===== src/rtl/netdma_slot_alloc_pkg.sv =====
// Shared constants and helpers for the netdma descriptor slot allocator.
// Slot count is always a power of two, derived from the index width.
package netdma_slot_alloc_pkg;

    localparam int unsigned DEFAULT_RANGE = 32'd4;

    function automatic int unsigned slots_f(input int unsigned range);
        return 32'd1 << range;
    endfunction

endpackage


===== src/rtl/netdma_slot_alloc_if.sv =====
// Allocation offer/ack and release handshake between the slot allocator (master)
// and the descriptor writer / completion path (slave).
interface netdma_slot_alloc_if #(
    parameter int unsigned RANGE = 32'd4
) ();

    logic             alloc_valid;
    logic [RANGE-1:0] alloc_idx;
    logic             alloc_ack;
    logic             rel_valid;
    logic [RANGE-1:0] rel_idx;

    modport master (
        output alloc_valid,
        output alloc_idx,
        input  alloc_ack,
        input  rel_valid,
        input  rel_idx
    );

    modport slave (
        input  alloc_valid,
        input  alloc_idx,
        output alloc_ack,
        output rel_valid,
        output rel_idx
    );

endinterface


===== src/rtl/netdma_decoder.sv =====
// Binary index to one-hot slot enable decoder.
module netdma_decoder #(
    parameter int unsigned RANGE = 32'd4
) (
    input  logic [RANGE-1:0]        idx_i,
    output logic [(1<<RANGE)-1:0]   onehot_o
);

    // Single set bit at the indexed position
    always_comb begin
        onehot_o        = '0;
        onehot_o[idx_i] = 1'b1;
    end

endmodule


===== src/rtl/netdma_slot_alloc_rr_find_free.sv =====
// Circular first-free search: lowest free slot at or after start, wrapping around.
module netdma_slot_alloc_rr_find_free
    import netdma_slot_alloc_pkg::*;
#(
    parameter int unsigned RANGE = DEFAULT_RANGE
) (
    input  logic [(1<<RANGE)-1:0] mask_i,
    input  logic [RANGE-1:0]      start_i,
    output logic [RANGE-1:0]      idx_o,
    output logic                  found_o
);

    localparam int unsigned N = slots_f(RANGE);

    logic [2*N-1:0]   free_dbl_s;
    logic [N-1:0]     win_s;
    logic [RANGE-1:0] off_s;

    // Doubling the free map turns the circular scan into a plain shift plus priority encode
    always_comb begin
        free_dbl_s = {~mask_i, ~mask_i};
        win_s      = N'(free_dbl_s >> start_i);
        off_s      = '0;
        for (int k = N - 1; k >= 0; k--) begin
            if (win_s[k]) begin
                off_s = RANGE'(k);
            end else begin
                off_s = off_s;
            end
        end
        idx_o   = start_i + off_s;
        found_o = |win_s;
    end

endmodule


===== src/rtl/netdma_slot_alloc.sv =====
// Round-robin allocator for 2**RANGE netdma descriptor slots with release tracking.
// Every output is registered; the offer for the next cycle is computed from next-state busy.
module netdma_slot_alloc
    import netdma_slot_alloc_pkg::*;
#(
    parameter int unsigned RANGE = DEFAULT_RANGE
) (
    input  logic                   clk_i,
    input  logic                   rst_n_i,
    netdma_slot_alloc_if.master    bus_if,
    output logic [(1<<RANGE)-1:0]  busy_o,
    output logic [RANGE:0]         used_cnt_o,
    output logic                   full_o,
    output logic                   empty_o,
    output logic                   err_rel_o
);

    localparam int unsigned N = slots_f(RANGE);

    typedef logic [RANGE-1:0] slot_idx_t;
    typedef logic [N-1:0]     slot_mask_t;
    typedef logic [RANGE:0]   slot_cnt_t;

    slot_mask_t busy_q, busy_d;
    slot_idx_t  ptr_q, ptr_d;
    slot_cnt_t  cnt_q, cnt_d;
    logic       offer_vld_q;
    slot_idx_t  offer_idx_q;
    logic       full_q;
    logic       empty_q;
    logic       err_q;

    logic       acc_s;
    logic       rel_ok_s;
    logic       rel_err_s;
    slot_mask_t oh_alloc_s;
    slot_mask_t oh_rel_s;
    slot_mask_t set_mask_s;
    slot_mask_t clr_mask_s;
    slot_idx_t  ff_idx_s;
    logic       ff_found_s;

    netdma_decoder #(.RANGE(RANGE)) u_dec_alloc (
        .idx_i    (offer_idx_q),
        .onehot_o (oh_alloc_s)
    );

    netdma_decoder #(.RANGE(RANGE)) u_dec_rel (
        .idx_i    (bus_if.rel_idx),
        .onehot_o (oh_rel_s)
    );

    netdma_slot_alloc_rr_find_free #(.RANGE(RANGE)) u_find_free (
        .mask_i  (busy_d),
        .start_i (ptr_d),
        .idx_o   (ff_idx_s),
        .found_o (ff_found_s)
    );

    // Next-state for busy map, round-robin pointer and occupancy count
    always_comb begin
        acc_s     = bus_if.alloc_ack & offer_vld_q;
        rel_ok_s  = bus_if.rel_valid & busy_q[bus_if.rel_idx];
        rel_err_s = bus_if.rel_valid & ~busy_q[bus_if.rel_idx];

        if (acc_s) begin
            set_mask_s = oh_alloc_s;
            ptr_d      = offer_idx_q + RANGE'(1);
        end else begin
            set_mask_s = '0;
            ptr_d      = ptr_q;
        end

        // A rejected release never touches the map or the count
        if (rel_ok_s) begin
            clr_mask_s = oh_rel_s;
        end else begin
            clr_mask_s = '0;
        end

        busy_d = (busy_q | set_mask_s) & ~clr_mask_s;
        cnt_d  = cnt_q + {{RANGE{1'b0}}, acc_s} - {{RANGE{1'b0}}, rel_ok_s};
    end

    // State and registered outputs
    always_ff @(posedge clk_i or negedge rst_n_i) begin
        if (!rst_n_i) begin
            busy_q      <= '0;
            ptr_q       <= '0;
            cnt_q       <= '0;
            offer_vld_q <= 1'b0;
            offer_idx_q <= '0;
            full_q      <= 1'b0;
            empty_q     <= 1'b1;
            err_q       <= 1'b0;
        end else begin
            busy_q      <= busy_d;
            ptr_q       <= ptr_d;
            cnt_q       <= cnt_d;
            offer_vld_q <= ff_found_s;
            offer_idx_q <= ff_idx_s;
            full_q      <= (cnt_d == slot_cnt_t'(N));
            empty_q     <= (cnt_d == slot_cnt_t'(0));
            err_q       <= rel_err_s;
        end
    end

    assign bus_if.alloc_valid = offer_vld_q;
    assign bus_if.alloc_idx   = offer_idx_q;
    assign busy_o             = busy_q;
    assign used_cnt_o         = cnt_q;
    assign full_o             = full_q;
    assign empty_o            = empty_q;
    assign err_rel_o          = err_q;

endmodule

===== src/flat_wrapper.sv =====
// flat-port wrapper written by rule: the top's interface ports become plain ports
module netdma_slot_alloc_flat import netdma_slot_alloc_pkg::*;
#(
    parameter int unsigned RANGE = DEFAULT_RANGE
)
  (clk_i, rst_n_i, busy_o, used_cnt_o, full_o, empty_o, err_rel_o, bus_if_alloc_valid, bus_if_alloc_idx, bus_if_alloc_ack, bus_if_rel_valid, bus_if_rel_idx);
  netdma_slot_alloc_if #(.RANGE(RANGE)) bus_if_i ();
  input  logic clk_i;
  input  logic rst_n_i;
  output logic [(1<<RANGE)-1:0] busy_o;
  output logic [RANGE:0] used_cnt_o;
  output logic full_o;
  output logic empty_o;
  output logic err_rel_o;
  output wire logic [$bits(bus_if_i.alloc_valid)-1:0] bus_if_alloc_valid;
  output wire logic [$bits(bus_if_i.alloc_idx)-1:0] bus_if_alloc_idx;
  input wire logic [$bits(bus_if_i.alloc_ack)-1:0] bus_if_alloc_ack;
  input wire logic [$bits(bus_if_i.rel_valid)-1:0] bus_if_rel_valid;
  input wire logic [$bits(bus_if_i.rel_idx)-1:0] bus_if_rel_idx;
  assign bus_if_alloc_valid = bus_if_i.alloc_valid;
  assign bus_if_alloc_idx = bus_if_i.alloc_idx;
  assign bus_if_i.alloc_ack = bus_if_alloc_ack;
  assign bus_if_i.rel_valid = bus_if_rel_valid;
  assign bus_if_i.rel_idx = bus_if_rel_idx;
  netdma_slot_alloc #(.RANGE(RANGE)) u_core (.clk_i(clk_i), .rst_n_i(rst_n_i), .bus_if(bus_if_i), .busy_o(busy_o), .used_cnt_o(used_cnt_o), .full_o(full_o), .empty_o(empty_o), .err_rel_o(err_rel_o));
endmodule

===== config.mk =====
export PLATFORM = asap7
export DESIGN_NAME = netdma_slot_alloc_flat
export DESIGN_NICKNAME = d
export VERILOG_FILES = /design/src/rtl/netdma_slot_alloc_pkg.sv /design/src/rtl/netdma_slot_alloc_if.sv /design/src/rtl/netdma_decoder.sv /design/src/rtl/netdma_slot_alloc_rr_find_free.sv /design/src/rtl/netdma_slot_alloc.sv /design/src/flat_wrapper.sv
export SDC_FILE = /design/constraint.sdc
export NUM_CORES = 1
export LEC_CHECK = 0
export BUFFER_PORTS_ARGS = -buffer_cell BUFx2_ASAP7_75t_R
export CORE_MARGIN = 1
export CORE_UTILIZATION = 40
export CORNER = TC
export DETAILED_ROUTE_END_ITERATION = 16
export GPL_ROUTABILITY_DRIVEN = 1
export SETUP_SLACK_MARGIN = 40.0
export SLEW_MARGIN = 20
export SYNTH_ARGS = -nofsm -noshare
export SYNTH_HDL_FRONTEND = slang
export SYNTH_HIERARCHICAL = 1
export SYNTH_MINIMUM_KEEP_SIZE = 0
export SYNTH_SLANG_ARGS = --single-unit

===== constraint.sdc =====
# times in ps, capacitances in fF
create_clock -name clk_i -period 580 [get_ports clk_i]
set_input_delay 87 -clock clk_i [delete_from_list [all_inputs] [get_ports clk_i]]
set_output_delay 87 -clock clk_i [all_outputs]
set_load 3 [all_outputs]

==> qor.yml, run 1 <==
critical_path:
  path_max_fanout: 17
  crit_path_end_kind: "flop"
  critPathRequiredTime_ps: 618
  cp-start-kind: "flop"
  critPathArrivalTime_ps: 618
  worstSetupPathType: "reg2reg"
cells_and_area:
  drive_gt1_frac: 0.472
  n_antenna_cell: 0
  area_growth_pct: 18.2
  postLayoutCellArea_um2: 66.4
  multiInputGateArea_um2: 36.5
  fin_cells: 677
  layout.nets: 600
  fillers: 751
  regArea_um2: 12.5
timing:
  finalCritPeriodShare: 0.999
  setup_tns_ps: 0
  setup_viol: 0
  fin_crit_ps: 579
  clock.fmax_mhz: 1730
  finalHoldViolations: 0
  slew_violations: 0
  rsz0062_at_grt: "true"
  setup_ws_ps: 0.537
  worst_slew_pin_slew_ps: 154
  finalClockSkew_ps: 2.74
  worst_slew_margin_rel: 0.520
drt:
  drt-initial-drc-count: 133
  ant_nets: 0
  routed_wl_um: 1310
  num_vias: 4737
  viasPerCell: 7.00
  m2_length_um: 534
  routed-wl-m3_um: 654
  drc_errors: 0
  dr_wl_m4_um: 108
  dr.pass1.iters: 5
  wl_per_cell_um: 1.94
  highest_layer: "M5"
synthesis:
  syn_area_um2: 56.2
  synthTopCellsByArea: "DFFASRHQNx1 22%, OA211x2 7.1%, OA21x2 6.4%"
  synthCells: 479
  synth_area_per_cell_um2: 0.117
  yosys.area.top_type_share: 0.223
  yosys.area.top_type: "DFFASRHQNx1"
  ys_warn_count: 36
  synthFlopType: "DFFASRHQNx1"
  synth_cell_types: 48
  synth_async_sr_flop_share: 1.00
  ys_ff_latch: 33
  ys_seq_area_frac: 0.223
place:
  place_hpwl_um: 1090
  io_buffers: 36
  post_dp_cell_area_um2: 65.2
  post-place-ws_ps: -58.1
  post-place-cells: 665
  place_congestion: 0.582
cts:
  cts.sinks: 33
  clkLatencyLatePin_ps: 55
  numCtsBuffers: 5
  cts_root_buf: "BUFx4"
  tritoncts: "done"
  clk_pin_slew_ps: 20
  hold_buffers: 0
  h-tree-depth: 2
  clock_path_buffers: 2
floorplanning:
  initial_utilization: 0.409
  io_pins: 37
  die_w_um: 13.9
  rows: 43
  fp.dieArea_um2: 192
  die_height_um: 13.9
  core_area_um2: 137
run:
  cap_violations: 0
global_routing:
  grt_pass1_wl_um: 2030
  grt_pass1_vias: 4197
  overflow: 0
  grt_max_degree: 34
  gr-usage-all-layers: 0.0813
min_path:
  hp-class: "in2async"
run_status:
  status: "finished, final reports clean"
## sequential cells by signal (all words and copies together), names as in the netlist
signal / cells
u_core/bus_if.alloc_idx: 4
u_core/ptr_q: 4
u_core/err_rel_o: 1
u_core/used_cnt_o: 5
u_core/bus_if.alloc_valid: 1
u_core/empty_o: 1
u_core/full_o: 1
u_core/busy_o: 16
## per-stage QoR
step	utilization	hold WS, ps
floorplan	-	60.3
global placement	0.475	87.3
detailed placement	0.475	87.8
CTS	0.483	55.6
global route	0.484	53.7
finish	0.484	53.3
## Yosys cell counts (all sizes together) (6+ instances only)
cell and n:
DFFASRHQN 33, OAI21 6, BUF 26, AND2 26, NAND2 37, AND4 22
INV 83, XNOR2 12, OA211 34, OR3 30, OR2 8, NOR2 16
AND3 23, OA21 35, AO21 35, AOI21 7, OR4 7
## worst max-delay path, cell delays in order (launching register included)
cell         delay, ps
DFFASRHQNx1         69
AND2x4              26
AO21x1              24
AOI22x1             17
AND3x1              29
AOI21x1             12
BUFx6f              24
OA21x2              34
NAND2x1             15
OA21x2              25
AO32x1              31
NOR2x1              17
OA211x2             40
OA31x2              25
OA21x2              24
OA21x2              25
OR2x2               25
FAx1                24
XNOR2x2             42
XNOR2x2             29
## what timing repair did
| action | 4_1_cts | 5_1_grt |
|---|---|---|
| gates cloned | 0 | 0 |
| pin swaps | 5 | 6 |
| setup buffers | 3 | 1 |
| gates resized for setup | 1 | 3 |
| endpoints found under the setup margin | 2 | 3 |
## path summary, 6_finish.rpt
path,from,end,slack [ps],depth (start not counted)
setup / recovery,u_core/busy_o[11],u_core/bus_if.alloc_idx[2],0.5,19
hold / removal,rst_n_i,u_core/ptr_q[3],53,1
setup reg to reg,u_core/busy_o[11],u_core/bus_if.alloc_idx[2],0.5,19
hold reg to reg,u_core/used_cnt_o[4],u_core/used_cnt_o[4],87,3
max in group asynchronous,rst_n_i,u_core/empty_o,455,1
min in group clk_i,bus_if_rel_valid,u_core/err_rel_o,68,2
## logic make-up (layout without fill, tap and decap cells)
family,Yosys count,after routing,synth area share
AND/OR/NAND/NOR,175,175,0.300
adder cells (fa/ha/maj),2,2,0.00726
AO/OA/AOI/OAI,145,145,0.297
buffers and inverters,109,189,0.133
other,1,33,0.000778
XOR/XNOR,14,14,0.0407
flip-flops,33,33,0.223
## area by class of cell
cell class | count | area share
inverters | 83 | 0.0614
clock buffers | 7 | 0.0114
multi-input cells | 336 | 0.549
repair buffers | 98 | 0.129
tie cells | 33 | 0.0217
well taps | 86 | 0.0377
flip-flops and latches | 33 | 0.188
clock inverters | 1 | 0.00110
## metal layers
metal  vias up  track usage
M1        1849            -
M2        2650        0.192
M3         219        0.167
M4          19       0.0242
M5           0       0.0103
M6           0            0
M7           -            0
## cells in the final DEF (no fill, tap or decap), types with 3 or more instances in the layout
cell type and instances:
AOI211x1 4, XNOR2x2 9, NOR2x1 11, INVx4 5, TIEHIx1 33, NAND3x1 3
NAND2x1 35, AND3x2 12, XNOR2x1 3, BUFx6f 9, AO221x1 4, BUFx4 5
AO22x1 3, AO32x1 4, NOR2x2 5, OA21x2 35, AND2x4 3, INVx3 4
OAI21x1 6, OR2x2 8, BUFx3 54, AO21x1 35, AND4x1 4, AND2x2 23
AND4x2 18, BUFx2 36, OA211x2 34, AOI22x1 4, AND3x1 11, AOI21x1 7
INVx1 71, OR3x1 29, OR4x1 5, DFFASRHQNx1 33
Power of run 1 is not shown: default switching activity piles up to over one toggle a cycle in this logic, so the estimate is an artifact.
==> inputs of run 2 (changes only) <==
--- a/config.mk
+++ b/config.mk
@@ -5,8 +5,9 @@
 export SDC_FILE = /design/constraint.sdc
 export NUM_CORES = 1
 export LEC_CHECK = 0
+export ABC_AREA = 0
 export BUFFER_PORTS_ARGS = -buffer_cell BUFx2_ASAP7_75t_R
-export CORE_MARGIN = 1
+export CORE_MARGIN = 1.2
 export CORE_UTILIZATION = 40
 export CORNER = TC
 export DETAILED_ROUTE_END_ITERATION = 16
@@ -15,6 +16,4 @@
 export SLEW_MARGIN = 20
 export SYNTH_ARGS = -nofsm -noshare
 export SYNTH_HDL_FRONTEND = slang
-export SYNTH_HIERARCHICAL = 1
-export SYNTH_MINIMUM_KEEP_SIZE = 0
 export SYNTH_SLANG_ARGS = --single-unit
==> qor.yml, run 2 <==
power:
  clock_power_share: 0.043
  pwr_density_cell_nw_per_um2: 16600
  p_int_uw: 539
  p_sw_frac: 0.478
  vdd_drop_max_uv: 6540
  p_seq_frac: 0.140
  combPwrFrac: 0.817
  p_switching_uw: 494
  p_leak_uw: 0.0464
timing:
  finalHoldViolations: 0
  holdWs_ps: 54.5
  setup_tns_ps: 0
  clock.fmax_mhz: 1840
  finalClockSkew_ps: 3.48
  rsz0062_at_grt: "true"
  fin_crit_ps: 542
  worst_slew_pin_slew_ps: 151
  worst_slew_margin_rel: 0.529
  finalCritPeriodShare: 0.935
  slew_violations: 0
  setup_viol: 0
  setup_ws_ps: 37.9
floorplanning:
  rows: 41
  io_pins: 37
  fp.dieArea_um2: 190
  initial_utilization: 0.414
  core_area_um2: 125
  die_w_um: 13.8
  die_height_um: 13.8
cells_and_area:
  layout.nets: 527
  largest_reg_flops: 16
  drive_gt1_frac: 0.413
  regArea_um2: 12.5
  n_antenna_cell: 0
  multiInputGateArea_um2: 35.4
  layout_common_cells: "45 x OA21x2, 41 x INVx1, 41 x BUFx3, 36 x BUFx2"
  area_growth_pct: 20.1
  utilization: 0.497
  layout_commonest_cell: "OA21x2"
  fillers: 641
  fin_cells: 598
critical_path:
  worstSetupPathType: "reg2reg"
  max_stage_delay_ps: 72
  critPathArrivalTime_ps: 582
  cp-start-kind: "flop"
  crit_family: "compound AO/OA/AOI/OAI gates"
  crit_path_end_kind: "flop"
  path_max_fanout: 6
  critPathRequiredTime_ps: 620
  path_cells: "BUFx6f > BUFx6f > OR3x2 > AND4x2 > AO32x1 > OA21x2 > OR4x1 > AO211x2 > AO211x2 > AO221x1 > OAI21x1 > NAND2x1 > FAx1 > XNOR2x2 > XNOR2x2"
  critPathBufInv: 2
  cpMaxStageDelayCell: "DFFASRHQNx1"
drt:
  wl_per_cell_um: 2.26
  drt-initial-drc-count: 93
  drc_errors: 0
  ant_nets: 0
  dr.pass1.iters: 4
  viasPerCell: 7.96
  num_vias: 4759
  routed_wl_um: 1350
cts:
  clk_pin_slew_ps: 19
  cts_root_buf: "BUFx4"
  h-tree-depth: 2
  clkLatencyLatePin_ps: 55
  clock_path_buffers: 2
  hold_buffers: 0
  numCtsBuffers: 5
  cts.sinks: 33
  tritoncts: "done"
synthesis:
  synthFlopType: "DFFASRHQNx1"
  synth_async_sr_flop_share: 1.00
  yosysMostFrequentCell: "OA21x2"
  yosys.area.top_type: "DFFASRHQNx1"
  ys_top_cells_by_count: "45 x OA21x2, 43 x INVx1, 33 x DFFASRHQNx1, 28 x NAND2x1, 21 x BUFx2"
  synth_comb_area_leader: "compound AO/OA/AOI/OAI gates"
  synthSimpleGateAreaFrac: 0.290
  synthTopCellsByArea: "DFFASRHQNx1 24%, OA21x2 8.9%, NAND2x1 4.7%"
  yosys.area.top_type_share: 0.242
  ys_warn_count: 1
  syn_area_um2: 51.7
  ys_ff_latch: 33
  synth_xor_area_frac: 0.0406
  synth_area_per_cell_um2: 0.123
  synth_compound_area_frac: 0.326
  ys_seq_area_frac: 0.242
  synth_cell_types: 38
  synthCells: 419
  synthAdderAreaFrac: 0.00790
place:
  place_hpwl_um: 1030
  place_congestion: 0.588
  io_buffers: 36
  post-place-cells: 566
  post-place-ws_ps: -0.176
run:
  cap_violations: 0
global_routing:
  grt_max_degree: 34
  gr-usage-all-layers: 0.0833
  overflow: 0
  grt_pass1_wl_um: 2080
  use_m2: 0.210
  busiest_layer: "M2"
  m4_usage: 0.00989
  m3_usage: 0.167
  grt_pass1_vias: 3977
run_status:
  status: "finished, final reports clean"
min_path:
  hp-class: "in2async"
run 2: logic make-up (layout without fill, tap and decap cells):
logic type | after synthesis | count (layout)
simple gates | 152 | 153
compound gates | 140 | 144
buf+inv | 78 | 138
flops | 33 | 33
xor+xnor | 13 | 13
fa+ha+maj | 2 | 2
other cells | 1 | 33
run 2: worst reg2reg max path, stage by stage (launching register included):
cell         delay (ps)
DFFASRHQNx1          72
BUFx6f               28
BUFx6f               18
OR3x2                41
AND4x2               31
AO32x1               45
OA21x2               29
OR4x1                50
AO211x2              30
AO211x2              23
AO221x1              33
OAI21x1              20
NAND2x1              15
FAx1                 24
XNOR2x2              41
XNOR2x2              28
run 2: final timing paths:
kind                                      startpoint                    endpoint  cells after the start  slack, ps
min in group clk_i                  u_core.busy_o[4]            u_core.busy_o[4]                      1         70
max reg2reg                u_core.bus_if.alloc_valid  u_core.bus_if.alloc_idx[2]                     15         38
max in group asynchronous                    rst_n_i              u_core.empty_o                      1        460
max                        u_core.bus_if.alloc_valid  u_core.bus_if.alloc_idx[2]                     15         38
min                                          rst_n_i        u_core.used_cnt_o[4]                      1         55
min reg2reg                         u_core.busy_o[4]            u_core.busy_o[4]                      1         70
run 2: metrics by stage:
stage | area, µm² | power [µW]
3_3_place_gp | 58.3 | 924
2_1_floorplan | 53.6 | 806
5_1_grt | 62.1 | 1070
6_report | 62.1 | 1030
4_1_cts | 60.4 | 996
3_5_place_dp | 58.3 | 926
run 2: layout make-up:
| class | count | area share |
|---|---|---|
| Inverter | 47 | 0.0359 |
| Tap cell | 82 | 0.0385 |
| Timing Repair Buffer | 85 | 0.119 |
| Tie cell | 33 | 0.0233 |
| Multi-Input combinational cell | 312 | 0.570 |
| Clock buffer | 6 | 0.0115 |
| Sequential cell | 33 | 0.202 |
run 2: power groups by stage:
stage	clock network, µW	registers, µW	logic (µW)
floorplan	0	140	666
global placement	0	151	773
detailed placement	0	151	775
CTS	44.6	147	804
global route	46.8	146	875
finish	44.1	144	844
run 2: per-layer routing:
metal,wire length [µm],part of all wire,vias to the layer above
M1,-,-,1729
M2,539,0.40,2660
M3,667,0.49,339
M4,119,0.088,31
M5,25,0.019,0
M6,0,0,0
M7,0,0,-
run 2: timing repair:
action                                  4_1_cts  5_1_grt
resized for setup                             3        7
pin swaps                                     9       14
endpoints found under the setup margin        2        2
gates cloned                                  3        2
setup buffers                                10       11
No activity file was read; power rests on OpenSTA's default activity.
==> inputs of run 3 (changes only) <==
--- a/config.mk
+++ b/config.mk
@@ -5,7 +5,7 @@
 export SDC_FILE = /design/constraint.sdc
 export NUM_CORES = 1
 export LEC_CHECK = 0
-export ABC_AREA = 0
+export ABC_AREA = 1
 export BUFFER_PORTS_ARGS = -buffer_cell BUFx2_ASAP7_75t_R
 export CORE_MARGIN = 1.2
 export CORE_UTILIZATION = 40
==> qor.yml, run 3 <==
run_status:
  status: "finished, final reports clean"
floorplanning:
  fp.dieArea_um2: 206
  die_height_um: 14.4
  rows: 43
  io_pins: 37
  initial_utilization: 0.415
  core_area_um2: 138
  die_w_um: 14.4
cells_and_area:
  layout_common_cells: "83 x INVx1, 67 x OAI21x1, 65 x AOI21x1, 58 x NAND2x1, 42 x NOR2x1"
  layout_commonest_cell: "INVx1"
  fillers: 791
  n_antenna_cell: 0
  postLayoutCellArea_um2: 67.0
  layout.nets: 624
  area_growth_pct: 17.1
  drive_gt1_frac: 0.291
  largest_reg_flops: 16
timing:
  finalClockSkew_ps: 3.26
  finalCritPeriodShare: 0.915
  worst_slew_pin_slew_ps: 158
  clock.fmax_mhz: 1880
  rsz0062_at_grt: "true"
  worst_slew_margin_rel: 0.506
  setup_viol: 0
  holdWs_ps: 48.8
  slew_violations: 0
  finalHoldViolations: 0
  fin_crit_ps: 531
drt:
  drt-initial-drc-count: 53
  viasPerCell: 6.44
  num_vias: 4511
  wl_per_cell_um: 1.80
  drc_errors: 0
  dr.pass1.iters: 4
  routed_wl_um: 1260
  ant_nets: 0
synthesis:
  yosys.area.top_type_share: 0.219
  synthFlopType: "DFFASRHQNx1"
  synthTopCellsByArea: "DFFASRHQNx1 22%, OAI21x1 14%, AOI21x1 13%"
  synth_area_per_cell_um2: 0.111
  syn_area_um2: 57.2
  synth_cell_types: 37
  synthCells: 515
  yosys.area.top_type: "DFFASRHQNx1"
  ys_top_cells_by_count: "100 x INVx1, 67 x OAI21x1, 65 x AOI21x1, 58 x NAND2x1, 43 x NOR2x1"
  ys_seq_area_frac: 0.219
  synth_async_sr_flop_share: 1.00
  ys_warn_count: 1
  ys_ff_latch: 33
  yosysMostFrequentCell: "INVx1"
global_routing:
  grt_pass1_wl_um: 1970
  gr-usage-all-layers: 0.0723
  grt_max_degree: 34
  grt_pass1_vias: 4077
  overflow: 0
power:
  vdd_drop_max_uv: 6600
  pwr_density_cell_nw_per_um2: 16400
  p_leak_uw: 0.0480
cts:
  clk_pin_slew_ps: 20
  hold_buffers: 0
  numCtsBuffers: 5
  h-tree-depth: 2
  cts_root_buf: "BUFx4"
  cts.sinks: 33
  clock_path_buffers: 2
  clkLatencyLatePin_ps: 55
  tritoncts: "done"
critical_path:
  rr_startpoint: "u_core.busy_o[8]"
  critPathRequiredTime_ps: 618
  crit_path_end_kind: "flop"
  cp-start-kind: "input port"
  startpoint: "bus_if_rel_idx[0]"
  cpMaxStageDelayCell: "XOR2x2"
  worstSetupPathType: "in2reg"
  path_max_fanout: 7
  critPathArrivalTime_ps: 568
  max_stage_delay_ps: 39
place:
  place_congestion: 0.560
  io_buffers: 36
  post_dp_cell_area_um2: 63.5
  place_hpwl_um: 1020
min_path:
  hp-class: "in2async"
run:
  cap_violations: 0
run 3: cell families after synthesis:
logic type,Yosys count,synth area share
flops,33,0.219
other cells,1,0.000765
buf+inv,125,0.121
fa+ha+maj,2,0.00714
simple gates,157,0.263
xor+xnor,12,0.0339
compound gates,185,0.356
run 3: metal layers:
layer / GRT usage / part of all wire / routed length [µm]
M7: 0 / 0 / 0
M4: 0.00872 / 0.063 / 79
M2: 0.168 / 0.40 / 501
M6: 0 / 0 / 0
M3: 0.153 / 0.51 / 648
M5: 0.0178 / 0.024 / 30
run 3: critical path, delay by kind of cell:
family	cells	cell delay (ps)
AND/OR/NAND/NOR	5	95
buffers and inverters	4	96
adder cells (fa/ha/maj)	1	25
AO/OA/AOI/OAI	14	219
XOR/XNOR	1	39
run 3: where the power goes:
group	total [µW]	switching, µW	internal, µW
sequential	148	28.7	120
combinational	905	533	372
clock	46.5	22.9	23.7
run 3: area by class of cell:
| class | instances | area (µm²) | area share |
|---|---|---|---|
| clock inverters | 1 | 0.0729 | 0.00109 |
| well taps | 86 | 2.51 | 0.0374 |
| repair buffers | 78 | 6.75 | 0.101 |
| clock buffers | 7 | 0.758 | 0.0113 |
| tie cells | 33 | 1.44 | 0.0215 |
| flip-flops and latches | 33 | 12.5 | 0.187 |
| inverters | 107 | 5.15 | 0.0768 |
| multi-input cells | 356 | 37.8 | 0.564 |
run 3: what timing repair did:
action	CTS	global route
setup buffers	0	24
gates cloned	0	3
endpoints found under the setup margin	1	3
pin swaps	0	21
gates resized for setup	1	17
run 3: stage by stage:
step | util | setup WS (ps) | setup TNS, ps | instances | total power, µW
floorplan | - | 24.6 | 0 | 547 | 913
global placement | 0.461 | -8.53 | -15.5 | 666 | 1010
detailed placement | 0.461 | -14.0 | -24.6 | 666 | 1010
CTS | 0.467 | 44.6 | 0 | 674 | 1060
global route | 0.486 | 34.4 | 0 | 701 | 1150
finish | 0.486 | 49.5 | 0 | 701 | 1100
run 3: final timing paths:
kind	slack [ps]	end	cells after the start
setup / recovery	49	u_core.bus_if.alloc_idx[2]	25
hold / removal	49	u_core.busy_o[8]	1
setup reg to reg	52	u_core.bus_if.alloc_idx[2]	23
hold reg to reg	82	u_core.used_cnt_o[4]	2
max in group asynchronous	453	u_core.empty_o	1
min in group clk_i	51	u_core.err_rel_o	2
